===== config.mk =====
export PLATFORM = ihp-sg13g2
export DESIGN_NAME = mem_port_arbiter
export DESIGN_NICKNAME = d
export VERILOG_FILES = /design/src/rtl/mem_arb_pkg.sv /design/src/rtl/mem_arb_pick.sv /design/src/rtl/mem_port_arbiter.sv
export SDC_FILE = /design/constraint.sdc
export NUM_CORES = 1
export LEC_CHECK = 0
export ABC_CLOCK_PERIOD_IN_PS = 2500
export BUFFER_PORTS_ARGS = -buffer_cell sg13g2_buf_4
export CAP_MARGIN = 20
export CORE_UTILIZATION = 45
export DETAILED_ROUTE_END_ITERATION = 6
export GPL_ROUTABILITY_DRIVEN = 0
export GPL_TIMING_DRIVEN = 0
export PLACE_DENSITY = 0.79
export SETUP_SLACK_MARGIN = 0.02
export SYNTH_ARGS = -nofsm -noshare
export SYNTH_HDL_FRONTEND = slang
export SYNTH_SLANG_ARGS = --single-unit

===== constraint.sdc =====
create_clock -name clk -period 2.5 [get_ports clk]
set_clock_uncertainty 0.15 [all_clocks]
set_input_delay 0.25 -clock clk [delete_from_list [all_inputs] [get_ports clk]]
set_output_delay 0.25 -clock clk [all_outputs]
set_load 0.01 [all_outputs]

===== src/rtl/mem_arb_pkg.sv =====
`default_nettype none
// +----------------------------------------------------------------------------+
// | mem_arb_pkg                                                                |
// | Shared types and defaults for the single-port memory arbiter.              |
// | Rev 1.0 - initial release                                                  |
// +----------------------------------------------------------------------------+
package mem_arb_pkg;

  localparam int MAX_DATA_RUN_DEFAULT = 4;

  typedef enum logic [1:0] {
    IDLE  = 2'd0,
    ISSUE = 2'd1,
    WAIT  = 2'd2
  } state_t;

  typedef enum logic [1:0] {
    NONE  = 2'd0,
    FETCH = 2'd1,
    DATA  = 2'd2
  } owner_t;

endpackage
`default_nettype wire


===== src/rtl/mem_arb_pick.sv =====
`default_nettype none
// +----------------------------------------------------------------------------+
// | mem_arb_pick                                                               |
// | Data-over-fetch priority picker with a forced fetch after a data run.      |
// | Rev 1.0 - initial release                                                  |
// +----------------------------------------------------------------------------+
module mem_arb_pick
  import mem_arb_pkg::*;
#(
  parameter int MAX_DATA_RUN = MAX_DATA_RUN_DEFAULT
) (
  input  logic       f_req,
  input  logic       d_req,
  input  logic [3:0] run_cnt,
  output logic       grant_f,
  output logic       grant_d
);

  logic w_fetch_forced;

  assign w_fetch_forced = f_req && (run_cnt == 4'(MAX_DATA_RUN));
  assign grant_d        = d_req && !w_fetch_forced;
  assign grant_f        = f_req && !grant_d;

endmodule
`default_nettype wire


===== src/rtl/mem_port_arbiter.sv =====
`default_nettype none
// +----------------------------------------------------------------------------+
// | mem_port_arbiter                                                           |
// | Shares one req/ack/rvalid memory port between fetch and data requesters.   |
// | Optional performance counters: define ARB_PERF_CNT_EN.                     |
// | Rev 1.0 - initial release                                                  |
// +----------------------------------------------------------------------------+
module mem_port_arbiter
  import mem_arb_pkg::*;
#(
  parameter int MAX_DATA_RUN = MAX_DATA_RUN_DEFAULT,
  parameter int ADDR_W       = 32
) (
  input  logic              clk,
  input  logic              rst_n,
  input  logic              f_req,
  input  logic [ADDR_W-1:0] f_addr,
  output logic              f_gnt,
  output logic              f_rvalid,
  output logic [31:0]       f_rdata,
  input  logic              d_req,
  input  logic [3:0]        d_we,
  input  logic [ADDR_W-1:0] d_addr,
  input  logic [31:0]       d_wdata,
  output logic              d_gnt,
  output logic              d_rvalid,
  output logic [31:0]       d_rdata,
  output logic              m_req,
  output logic [3:0]        m_we,
  output logic [ADDR_W-1:0] m_addr,
  output logic [31:0]       m_wdata,
  input  logic              m_ack,
  input  logic              m_rvalid,
  input  logic [31:0]       m_rdata,
  output logic [31:0]       perf_f_cnt,
  output logic [31:0]       perf_d_cnt,
  output logic [31:0]       perf_wait_cnt
);

  state_t            r_state;
  owner_t            r_owner;
  logic [3:0]        r_run_cnt;
  logic              r_m_req;
  logic [3:0]        r_m_we;
  logic [ADDR_W-1:0] r_m_addr;
  logic [31:0]       r_m_wdata;
  logic              r_f_rvalid;
  logic              r_d_rvalid;
  logic [31:0]       r_f_rdata;
  logic [31:0]       r_d_rdata;

  logic w_pick_f;
  logic w_pick_d;
  logic w_idle;
  logic w_grant_f;
  logic w_grant_d;
  logic w_done;
  logic [3:0] w_run_max;

  mem_arb_pick #(
    .MAX_DATA_RUN(MAX_DATA_RUN)
  ) u_pick (
    .f_req   (f_req),
    .d_req   (d_req),
    .run_cnt (r_run_cnt),
    .grant_f (w_pick_f),
    .grant_d (w_pick_d)
  );

  assign w_run_max = 4'(MAX_DATA_RUN);
  assign w_idle    = (r_state == IDLE);
  // Grants are combinational, so gate them with reset to keep outputs low while in reset.
  assign w_grant_f = rst_n && w_idle && w_pick_f;
  assign w_grant_d = rst_n && w_idle && w_pick_d;
  assign w_done    = ((r_state == ISSUE) && m_ack && m_rvalid) ||
                     ((r_state == WAIT) && m_rvalid);

  always_ff @(posedge clk or negedge rst_n) begin
    if (!rst_n) begin
      r_state    <= IDLE;
      r_owner    <= NONE;
      r_run_cnt  <= 4'd0;
      r_m_req    <= 1'b0;
      r_m_we     <= 4'd0;
      r_m_addr   <= '0;
      r_m_wdata  <= 32'd0;
      r_f_rvalid <= 1'b0;
      r_d_rvalid <= 1'b0;
      r_f_rdata  <= 32'd0;
      r_d_rdata  <= 32'd0;
    end else begin
      r_f_rvalid <= 1'b0;
      r_d_rvalid <= 1'b0;
      case (r_state)
        IDLE: begin
          if (w_grant_d) begin
            r_m_we    <= d_we;
            r_m_addr  <= d_addr;
            r_m_wdata <= d_wdata;
            r_m_req   <= 1'b1;
            r_owner   <= DATA;
            r_state   <= ISSUE;
            if (f_req) begin
              r_run_cnt <= (r_run_cnt == w_run_max) ? r_run_cnt : r_run_cnt + 4'd1;
            end else begin
              r_run_cnt <= 4'd0;
            end
          end else if (w_grant_f) begin
            r_m_we    <= 4'd0;
            r_m_addr  <= f_addr;
            r_m_wdata <= 32'd0;
            r_m_req   <= 1'b1;
            r_owner   <= FETCH;
            r_state   <= ISSUE;
            r_run_cnt <= 4'd0;
          end
        end
        ISSUE: begin
          if (m_ack) begin
            r_m_req <= 1'b0;
            r_state <= WAIT;
          end
        end
        WAIT: begin
        end
        default: r_state <= IDLE;
      endcase
      // Completion overrides the ISSUE->WAIT move when ack and response coincide.
      if (w_done) begin
        r_state <= IDLE;
        r_owner <= NONE;
        if (r_owner == FETCH) begin
          r_f_rvalid <= 1'b1;
          r_f_rdata  <= m_rdata;
        end else if (r_owner == DATA) begin
          r_d_rvalid <= 1'b1;
          r_d_rdata  <= m_rdata;
        end
      end
    end
  end

  assign f_gnt    = w_grant_f;
  assign d_gnt    = w_grant_d;
  assign f_rvalid = r_f_rvalid;
  assign d_rvalid = r_d_rvalid;
  assign f_rdata  = r_f_rdata;
  assign d_rdata  = r_d_rdata;
  assign m_req    = r_m_req;
  assign m_we     = r_m_we;
  assign m_addr   = r_m_addr;
  assign m_wdata  = r_m_wdata;

`ifdef ARB_PERF_CNT_EN
  logic [31:0] r_perf_f;
  logic [31:0] r_perf_d;
  logic [31:0] r_perf_wait;

  always_ff @(posedge clk or negedge rst_n) begin
    if (!rst_n) begin
      r_perf_f    <= 32'd0;
      r_perf_d    <= 32'd0;
      r_perf_wait <= 32'd0;
    end else begin
      if (w_grant_f) r_perf_f <= r_perf_f + 32'd1;
      if (w_grant_d) r_perf_d <= r_perf_d + 32'd1;
      if (!w_idle && (f_req || d_req)) r_perf_wait <= r_perf_wait + 32'd1;
    end
  end

  assign perf_f_cnt    = r_perf_f;
  assign perf_d_cnt    = r_perf_d;
  assign perf_wait_cnt = r_perf_wait;
`else
  assign perf_f_cnt    = 32'd0;
  assign perf_d_cnt    = 32'd0;
  assign perf_wait_cnt = 32'd0;
`endif

endmodule
`default_nettype wire

==> results of run 1 <==
[worst max-delay path, delay by kind of cell]
kind | cells | cell delay (ns)
buffers and inverters | 9 | 1.65
AO/OA/AOI/OAI | 2 | 0.27
AND/OR/NAND/NOR | 1 | 0.19
[routing by layer]
metal   vias up  share of wire, %  global-route usage [%]
Metal1     3081                 -                       -
Metal3      195                39                    17.5
Metal5        -                 0                       0
Metal4        0               4.3                   0.722
Metal2     2791                56                    34.0
[sequential cells by signal (all words and copies together) (netlist names)]
signal,cells
m_we,4
f_rdata,32
d_rdata,32
r_state,2
f_rvalid,1
m_req,1
d_rvalid,1
r_run_cnt,4
m_wdata,32
r_owner,2
m_addr,32
[cell usage in the layout, fill, tap and decap left out, drive strengths merged, types with 6 or more instances in the layout]
master | synthesis | routed
and2 | 37 | 37
nor2 | 33 | 33
dlygate4sd3 | 0 | 137
buf | 126 | 499
nand3 | 6 | 6
a21o | 39 | 39
mux2 | 65 | 65
inv | 67 | 82
dfrbpq | 143 | 143
a221oi | 32 | 32
tielo | 1 | 96
[kinds of logic (layout without fill, tap and decap cells)]
family                 after synthesis  in the layout
DFF                                143            143
muxes                               65             65
AOI/OAI and AO/OA                   81             81
buffers and inverters              193            718
and+or+nand+nor                     98             98
other                                1             96
[what timing repair did]
action | in CTS | in global routing
hold buffers | 137 | 0
setup buffers | 0 | 1
endpoints found under the hold margin | 137 | 0
setup endpoints to repair | 0 | 23
gates resized for setup | 0 | 1
[cell type report]
cell class | count | area, um^2 | area share [%]
Sequential cell | 143 | 7010 | 34.0
Timing Repair Buffer | 461 | 6600 | 32.0
Multi-Input combinational cell | 244 | 3100 | 15.1
Clock buffer | 49 | 1500 | 7.30
Buffer | 126 | 1260 | 6.12
Tie cell | 96 | 697 | 3.38
Inverter | 67 | 365 | 1.77
Clock inverter | 15 | 81.6 | 0.396
[metrics by stage]
stage               power [uW]  util [%]  area, um^2  worst slack, ns  cells
floorplan                 5440         -       12400             1.28    676
global placement          6830      64.1       16400           0.0515    950
detailed placement        6910      65.5       16800            0.154    999
CTS                       9980      80.4       20600            0.158   1200
global route             10400      80.5       20600           0.0812   1201
finish                   10100      80.5       20600            0.210   1201
[worst paths after layout]
| kind | startpoint | endpoint | depth (start not counted) |
|---|---|---|---|
| min | r_owner[1] | r_owner[1] | 2 |
| min in group asynchronous | rst_n | r_run_cnt[3] | 3 |
| max in group asynchronous | rst_n | m_addr[15] | 5 |
| min reg2reg | r_owner[1] | r_owner[1] | 2 |
| max reg2reg | r_state[0] | m_addr[31] | 8 |
| max | rst_n | m_addr[31] | 12 |
[where the power goes]
part	internal, uW	switching [uW]
combinational	1690	986
sequential	4290	352
clock	1910	850
total	7890	2190
==> run summary, run 1 <==
CP Max Fanout = 8
Area leader, netlist = dfrbpq_1
Initial antenna violation count = 0
# rows = 42
Pre-Repair DR Iteration Count = 4
Clock transition at path regs = 0.03 ns
Port buffer count = 274
Die ar. = 38600 um^2
Post-DRT Antenna Nets = 0
Share of layout cells above drive strength 1 = 29.2%
Synth warn = 1
Initial core utilization = 45.9%
Synth unique cells = 29
RSZ-0062 raised after global routing = no
Syn avg cell area = 20.2 um^2
Top post-synthesis cells by area = dfrbpq_1 (60%), mux2_1 (10%), buf_1 (6.4%)
Slowest CP cell = dlygate4sd3_1
Well Taps = 0
H-Tree Depth = 5
Startpoint Class = input port
Nets = 1326
Final hold viol count = 0
Wire length of the first global-routing pass = 53900 um
Worst-Skew Late Latency = 0.36 ns
DRT Wirelength = 37100 um
Outcome = finished, violations left
Initial drt markers = 365
Clock Sinks = 143
Compound-Gate Fraction of Synth Area = 8.99%
Setup violators final = 0
DRT Metal2 WL = 20900 um
Largest family of logic cells by synthesized area = buffers and inverters
Crit path top cell by count = buf_1
Slew margin rel. = 89.0%
Slew Limit Fails = 0
MaxCap Viol Count = 0
Cells along the critical path = buf_4 > buf_1 > buf_1 > buf_2 > buf_1 > nand3_1 > a21oi_2 > buf_8 > buf_8 > buf_1 > a221oi_1 > dlygate4sd3_1
DRC = 0
Synth Register Bits = 143
Seq/Total Area, Yosys = 59.7%
Cells after Synth = 581
Tcrit/Tclk final = 91.6%
Post-synthesis xor/xnor area fraction = 0%
Cell Pwr Density = 489 nW/um^2
Post-synthesis mux area share = 10.0%
Pleak = 0.567 uW
Via count = 6067
Worst stage delay on the critical path = 0.44 ns
Top_reg_cell synth = dfrbpq_1
Max Clk Rate = 0.437 GHz
Most frequent cell after synthesis = dfrbpq_1
Commonest cells post-synth = dfrbpq_1 (143), buf_1 (104), inv_1 (67), mux2_1 (65), a21o_1 (39)
TritonCTS buffer count = 49
TritonCTS clock tree = built
Largest net degree at the start of global routing = 17
Post-synthesis simple-gate area fraction = 7.40%
WHS = 0.146 ns
Period minus WS final = 2.29 ns
Sum Neg Setup Slack = 0 ns
Ant. Diodes = 0
Die span in x = 197 um
Clk root buf = buf_8
Post-Syn Area = 11700 um^2
Metal3 WL = 14600 um
Detail Placement HPWL = 24300 um
FILL cells = 861
Area delta synth->final = 75.5%
Reg-to-reg slack, setup = 0.60 ns
Max clock buf depth = 3
Post-synth top area share = 59.7%
Ports = 371
GRT overflow = 0
Metal4 routed WL = 1600 um
Via density = 5.05
GRT Resource Usage Total = 12.6%
Worst vdd ir = 5.42 mV
Crit path kind = in -> reg
CORE AREA = 25600 um^2
Max-fanout violation count = 1
Worst Max-Slew Pin Slew = 0.276 ns
Failing checks = max-fanout violations
Wire per inst = 30.9 um
CP Data Required Time = 2.59 ns
Critical path endpoint category = flip-flop
Critical Path AT = 2.38 ns
Hold WC Path Type = reg -> reg
Die H = 197 um
Vias in the first global route = 6529
Note: power is estimated with default switching activity, not from simulation.
==> inputs of run 2 (changes only) <==
--- a/config.mk
+++ b/config.mk
@@ -5,9 +5,11 @@
 export SDC_FILE = /design/constraint.sdc
 export NUM_CORES = 1
 export LEC_CHECK = 0
+export ABC_AREA = 1
 export ABC_CLOCK_PERIOD_IN_PS = 2500
 export BUFFER_PORTS_ARGS = -buffer_cell sg13g2_buf_4
 export CAP_MARGIN = 20
+export CORE_MARGIN = 22
 export CORE_UTILIZATION = 45
 export DETAILED_ROUTE_END_ITERATION = 6
 export GPL_ROUTABILITY_DRIVEN = 0
==> run 2 against run 1 <==
  * The flow still finishes with violations (max-fanout violations)
  * Worst setup slack better by 0.15 ns
  * First-iteration DRC count up 47%
  * Critical endpoint is now f_gnt
  * Largest power group unchanged
  * Die area up 12%
  * Wire length rose by 13%
  * Cell area grew 1.5%
  * Largest cell class unchanged
  * Sequential share of layout area fell by 0.51 points
  * Combinational power is 22% higher
  * Non-clock buffer count rose by 7
  * Area after synthesis increased by 2.9%
  * Utilization is 1.8 points lower
  * Hold slack worse by 0.11 ns
==> run summary, run 2 <==
Failing checks = max-fanout violations
Die H = 208 um (+5.8%)
Clock Sinks = 143 (unchanged)
Initial drt markers = 538 (+47%)
CP Data Required Time = 2.10 ns (-0.49 ns)
Cts repair resizes = 0 (unchanged)
Setup bufs post-CTS = 0 (unchanged)
Commonest non-fill, non-tap cell in the layout = buf_4
Hold buffer count at CTS = 134 (-2.2%)
Post-DRT Antenna Nets = 0 (unchanged)
Share of layout cells above drive strength 1 = 31.4% (+2.2 points)
WHS = 0.0333 ns (-0.112 ns)
Setup violators final = 0 (unchanged)
DRC = 0 (unchanged)
Most frequent cells in the layout = buf_4 (282), buf_1 (151), dfrbpq_1 (143), o21ai_1 (136), dlygate4sd3_1 (134)
Cells after Synth = 690 (+19%)
Top post-synthesis cells by area = dfrbpq_1 (58%), o21ai_1 (10%), buf_1 (5.8%)
Clock transition at path regs = 0.03 ns (about the same)
Detail Placement HPWL = 28500 um (+17%)
Ports = 371 (unchanged)
Pre-Repair DR Iteration Count = 4 (unchanged)
Worst Max-Slew Pin Slew = 0.475 ns (+0.199 ns)
Synth unique cells = 25 (-14%)
PnR Total Power = 11100 uW (+9.6%)
GRT Resource Usage Total = 12.7% (+0.13 points)
Slew Limit Fails = 0 (unchanged)
Initial antenna violation count = 0 (unchanged)
Area delta synth->final = 73.1%
DRT Wirelength = 42100 um (+13%)
Vias in the first global route = 7161 (+9.7%)
Top_reg_cell synth = dfrbpq_1
Via count = 6903 (+14%)
FILL cells = 909 (+5.6%)
Final hold viol count = 0 (unchanged)
Sequential Area = 7010 um^2 (unchanged)
Seq/Total Area, Yosys = 58.0% (-1.7 points)
CP Max Fanout = 8 (unchanged)
Synth warn = 1 (unchanged)
Final core occ = 78.7% (-1.8 points)
Critical Path AT = 1.74 ns (-0.64 ns)
Synth Register Bits = 143 (unchanged)
Most frequent cell after synthesis = dfrbpq_1
H-Tree Depth = 5 (unchanged)
Final setup margin = 0.356 ns (+0.146 ns)
Max clock buf depth = 3 (unchanged)
Area leader, netlist = dfrbpq_1
Pleak = 0.621 uW (+9.6%)
Slew margin rel. = 81.1% (-7.9 points)
Max Clk Rate = 0.466 GHz (+6.8%)
Commonest cells post-synth = dfrbpq_1 (143), o21ai_1 (136), inv_1 (108), buf_1 (96), nand2_1 (66)
Sum Neg Setup Slack = 0 ns (unchanged)
Well Taps = 0 (unchanged)
Syn avg cell area = 17.5 um^2 (-13%)
CORE AREA = 26600 um^2 (+3.9%)
Period minus WS final = 2.14 ns (-0.146 ns)
Worst vdd ir = 5.34 mV (-1.4%)
Worst-Skew Late Latency = 0.36 ns (about the same)
Hold WC Path Type = in -> reg
Cell Pwr Density = 528 nW/um^2 (+8.0%)
TritonCTS buffer count = 49 (unchanged)
Wire per inst = 32.1 um (+3.9%)
Clk root buf = buf_8
Largest net degree at the start of global routing = 17 (unchanged)
Place WS = 0.394 ns (+0.240 ns)
Post-synth top area share = 58.0% (-1.7 points)
Die span in x = 208 um (+5.8%)
Initial core utilization = 45.4% (-0.43 points)
GRT overflow = 0 (unchanged)
Crit path kind = in -> out
# rows = 43 (+2.4%)
Max-fanout violation count = 1 (unchanged)
Nets = 1437 (+8.4%)
Post-Syn Area = 12100 um^2 (+2.9%)
Wire length of the first global-routing pass = 59400 um (+10%)
Tcrit/Tclk final = 85.8% (-5.8 points)
Ant. Diodes = 0 (unchanged)
RSZ-0062 raised after global routing = no
Outcome = finished, violations left
Critical path endpoint category = output port
MaxCap Viol Count = 0 (unchanged)
Die ar. = 43200 um^2 (+12%)
TritonCTS clock tree = built
Port buffer count = 274 (unchanged)
Startpoint Class = input port
Via density = 5.26 (+4.2%)
Area of the multi-input gates = 2780 um^2 (-10%)
==> run 2: path summary, 6_finish.rpt <==
kind                             start          end  slack (ns)  cells after the start
max in group asynchronous        rst_n   m_addr[13]        1.48                      4
min reg2reg                d_rdata[31]  d_rdata[31]        0.14                      2
min                         f_addr[26]   m_addr[26]        0.03                      3
max                              rst_n        f_gnt        0.36                      9
max reg2reg                 r_state[0]  f_rdata[19]        0.51                     12
min in group asynchronous        rst_n   f_rdata[8]        0.12                      2
==> run 2: worst max-delay path, cell delays in order <==
cell	delay [ns]
buf_4	0.08
buf_1	0.14
buf_1	0.23
and2_1	0.16
nand2_2	0.11
a21oi_2	0.25
buf_8	0.15
buf_1	0.19
buf_4	0.17
==> run 2: kinds of logic (layout without fill, tap and decap cells) <==
family          after synthesis  in the layout  synth area share (%)
simple gates                128            128                  9.35
other cells                   1             96                0.0600
buf+inv                     244            771                  19.0
flops                       143            143                  58.0
compound gates              174            174                  13.7
==> run 2: power by group <==
| part | switching, uW | internal, uW | total, uW |
|---|---|---|---|
| clock network | 854 | 1910 | 2770 |
| registers | 456 | 4580 | 5030 |
| logic | 1470 | 1780 | 3250 |
==> run 2: per-stage QoR <==
| step | cells | instance area, um^2 |
|---|---|---|
| after CTS | 1312 | 20900 |
| after global placement | 1059 | 16800 |
| after global routing | 1312 | 20900 |
| final | 1312 | 20900 |
| after floorplan | 785 | 12800 |
| after detailed placement | 1114 | 17200 |
==> run 2: layout make-up <==
class                           count  share of cell area, %
Sequential cell                   143                   33.5
Inverter                          113                   3.05
Tie cell                           96                   3.33
Timing Repair Buffer              463                   31.4
Clock buffer                       49                   7.19
Multi-Input combinational cell    302                   13.3
Clock inverter                     15                  0.390
Buffer                            131                   7.90
==> run 2: per-layer routing <==
layer / up-vias / global-route usage (%) / routed length [um]
Metal4: 5 / 0.239 / 1400
Metal1: 3359 / - / -
Metal2: 3296 / 32.3 / 22000
Metal3: 243 / 19.7 / 18700
Metal5: - / 0 / 26
==> inputs of run 3 (changes only) <==
--- a/config.mk
+++ b/config.mk
@@ -6,15 +6,15 @@
 export NUM_CORES = 1
 export LEC_CHECK = 0
 export ABC_AREA = 1
-export ABC_CLOCK_PERIOD_IN_PS = 2500
+export ABC_CLOCK_PERIOD_IN_PS = 2150
 export BUFFER_PORTS_ARGS = -buffer_cell sg13g2_buf_4
 export CAP_MARGIN = 20
 export CORE_MARGIN = 22
-export CORE_UTILIZATION = 45
+export CORE_UTILIZATION = 47
 export DETAILED_ROUTE_END_ITERATION = 6
 export GPL_ROUTABILITY_DRIVEN = 0
 export GPL_TIMING_DRIVEN = 0
-export PLACE_DENSITY = 0.79
+export PLACE_DENSITY = 0.82
 export SETUP_SLACK_MARGIN = 0.02
 export SYNTH_ARGS = -nofsm -noshare
 export SYNTH_HDL_FRONTEND = slang
==> constraint.sdc (replaced) <==
create_clock -name clk -period 2.15 [get_ports clk]
set_clock_uncertainty 0.15 [all_clocks]
set_input_delay 0.215 -clock clk [delete_from_list [all_inputs] [get_ports clk]]
set_output_delay 0.215 -clock clk [all_outputs]
set_load 0.01 [all_outputs]
==> run 3 against run 2 <==
  * The run still ends with max-fanout violations unresolved
  * Wire length up 9.3%
  * Utilization up 4.1 points
  * Worst setup slack worse by 0.24 ns
  * Global-route usage up 1.3 points
  * First-iteration DRC count down 7.6%
  * Critical path type is now in -> reg
  * Largest power group unchanged
  * Highest routed layer unchanged
==> run summary, run 3 (synthesis gave the netlist of run 2 again) <==
# rows = 42 (-2.3%)
Final Cell Area = 21000 um^2 (+0.34%)
Worst stage delay on the critical path = 0.43 ns (+0.18 ns)
Worst Max-Slew Pin Slew = 0.484 ns (+0.00905 ns)
Clk root buf = buf_8
Cell Pwr Density = 619 nW/um^2 (+17%)
DRC = 0 (unchanged)
Setup violators final = 0 (unchanged)
Pre-Repair DR Iteration Count = 5 (+1)
FILL cells = 756 (-17%)
DRT Wirelength = 46000 um (+9.3%)
TritonCTS clock tree = built
Worst Path Buf+Inv = 8 (+2)
Critical path endpoint category = flip-flop
Largest net degree at the start of global routing = 17 (unchanged)
Initial drt markers = 497 (-7.6%)
CORE AREA = 25400 um^2 (-4.6%)
Ports = 371 (unchanged)
Max Clk Rate = 0.492 GHz
Die H = 204 um (-1.7%)
Reg-to-Reg End = f_rdata[14]
Detail Placement HPWL = 28800 um (+0.94%)
Startpoint Class = input port
CP Max Fanout = 8 (unchanged)
Worst vdd ir = 9.83 mV (+84%)
Crit path kind = in -> reg
Reg2Reg Depth = 12 (unchanged)
Final hold viol count = 0 (unchanged)
Reg-to-reg slack, setup = 0.16 ns (-0.35 ns)
Via density = 5.54 (+5.4%)
Share of layout cells above drive strength 1 = 31.6% (+0.18 points)
GRT Resource Usage Total = 14.0% (+1.3 points)
Slew margin rel. = 80.7% (-0.36 points)
Critical Path AT = 2.12 ns (+0.38 ns)
Slowest CP cell = dlygate4sd3_1
Critical R2R Launch = r_state[0]
Vias in the first global route = 7333 (+2.4%)
Slew Limit Fails = 0 (unchanged)
TritonCTS buffer count = 49 (unchanged)
Hold WC Path Type = in -> async
Wire length of the first global-routing pass = 63800 um (+7.3%)
Pleak = 0.551 uW (-11%)
Commonest non-fill, non-tap cell in the layout = buf_4
Outcome = finished, violations left
Die span in x = 204 um (-1.7%)
Final core occ = 82.7% (+4.1 points)
Failing checks = max-fanout violations
Well Taps = 0 (unchanged)
Post-DRT Antenna Nets = 0 (unchanged)
Initial antenna violation count = 0 (unchanged)
Wire per inst = 34.9 um (+8.9%)
Period minus WS final = 2.03 ns
GRT overflow = 0 (unchanged)
Initial core utilization = 47.6% (+2.2 points)
RSZ-0062 raised after global routing = no
CP Data Required Time = 2.24 ns (+0.14 ns)
Most frequent cells in the layout = buf_4 (282), buf_1 (149), dfrbpq_1 (143), dlygate4sd3_1 (137), o21ai_1 (136)
Worst-Skew Late Latency = 0.37 ns (about the same)
Clock transition at path regs = 0.03 ns (about the same)
Area of the multi-input gates = 2780 um^2 (unchanged)
Max clock buf depth = 3 (unchanged)
Nets = 1442 (+0.35%)
Sequential Area = 7010 um^2 (unchanged)
Placed Instances = 1116 (+0.18%)
MaxCap Viol Count = 0 (unchanged)
Die ar. = 41800 um^2 (-3.4%)
Clock Sinks = 143 (unchanged)
WHS = 0.0181 ns (-0.0152 ns)
Port buffer count = 274 (unchanged)
H-Tree Depth = 5 (unchanged)
Delay-heaviest family, CP = buffers and inverters
Ant. Diodes = 0 (unchanged)
Via count = 7301 (+5.8%)
Cells along the critical path = dlygate4sd3_1 > buf_4 > inv_2 > nor2_1 > nand3_1 > nand3_1 > buf_2 > inv_4 > buf_4 > buf_2 > a22oi_1 > dlygate4sd3_1 > o21ai_1
Max-fanout violation count = 1 (unchanged)
Post-DP Area = 17200 um^2 (about the same)
Area delta synth->final = 73.7%
Tcrit/Tclk final = 94.5%
Fin cells = 1317 (+0.38%)
run 3: cell count changes in the layout (fill, tap and decap cells not counted):
cell,change
buf_1,-2
buf_2,+4
dlygate4sd3_1,+3
run 3: per-layer routing:
metal,wire length (um),track usage [%]
Metal2,23800,35.9
Metal4,3110,1.27
Metal3,19000,20.6
Metal5,96,0.0500
run 3: worst max-delay path by stage:
stage | endpoint | startpoint | slack [ns] | depth (start not counted)
finish | m_addr[24] | f_req | 0.12 | 13
global route | d_rdata[20] | m_ack | 0.04 | 14
CTS | d_gnt | rst_n | 0.02 | 11
detailed placement | f_gnt | rst_n | -0.1 | 10
global placement | f_gnt | rst_n | -0.14 | 6
floorplan | f_rdata[10] | r_state[1] | 0.99 | 10
run 3: repair_timing:
item	in CTS	in global routing
hold endpoints to repair	140	2
endpoints found under the setup margin	1	17
setup buffers	1	0
hold buffers	135	2
resized for setup	0	4
pin swaps	0	0
run 3: cell type report:
type                       count  share of cell area (%)
multi-input combinational    302                    13.3
timing repair buffer         468                    31.6
clock buffer                  49                    7.16
tie                           96                    3.32
buffer                       131                    7.87
sequential                   143                    33.4
clock inverter                15                   0.389
inverter                     113                    3.04
run 3: power breakdown:
group | total (uW) | internal (uW) | switching, uW
sequential | 5890 | 5320 | 570
clock | 3230 | 2230 | 1010
combinational | 3860 | 2050 | 1820
run 3: per-stage QoR:
step           setup WS (ns)  power (uW)  TNS, ns
2_1_floorplan          0.989        7090        0
3_3_place_gp          -0.143        9080    -2.44
3_5_place_dp         -0.0958        9250   -0.858
4_1_cts               0.0233       12600        0
5_1_grt               0.0400       13400        0
6_report               0.118       13000        0
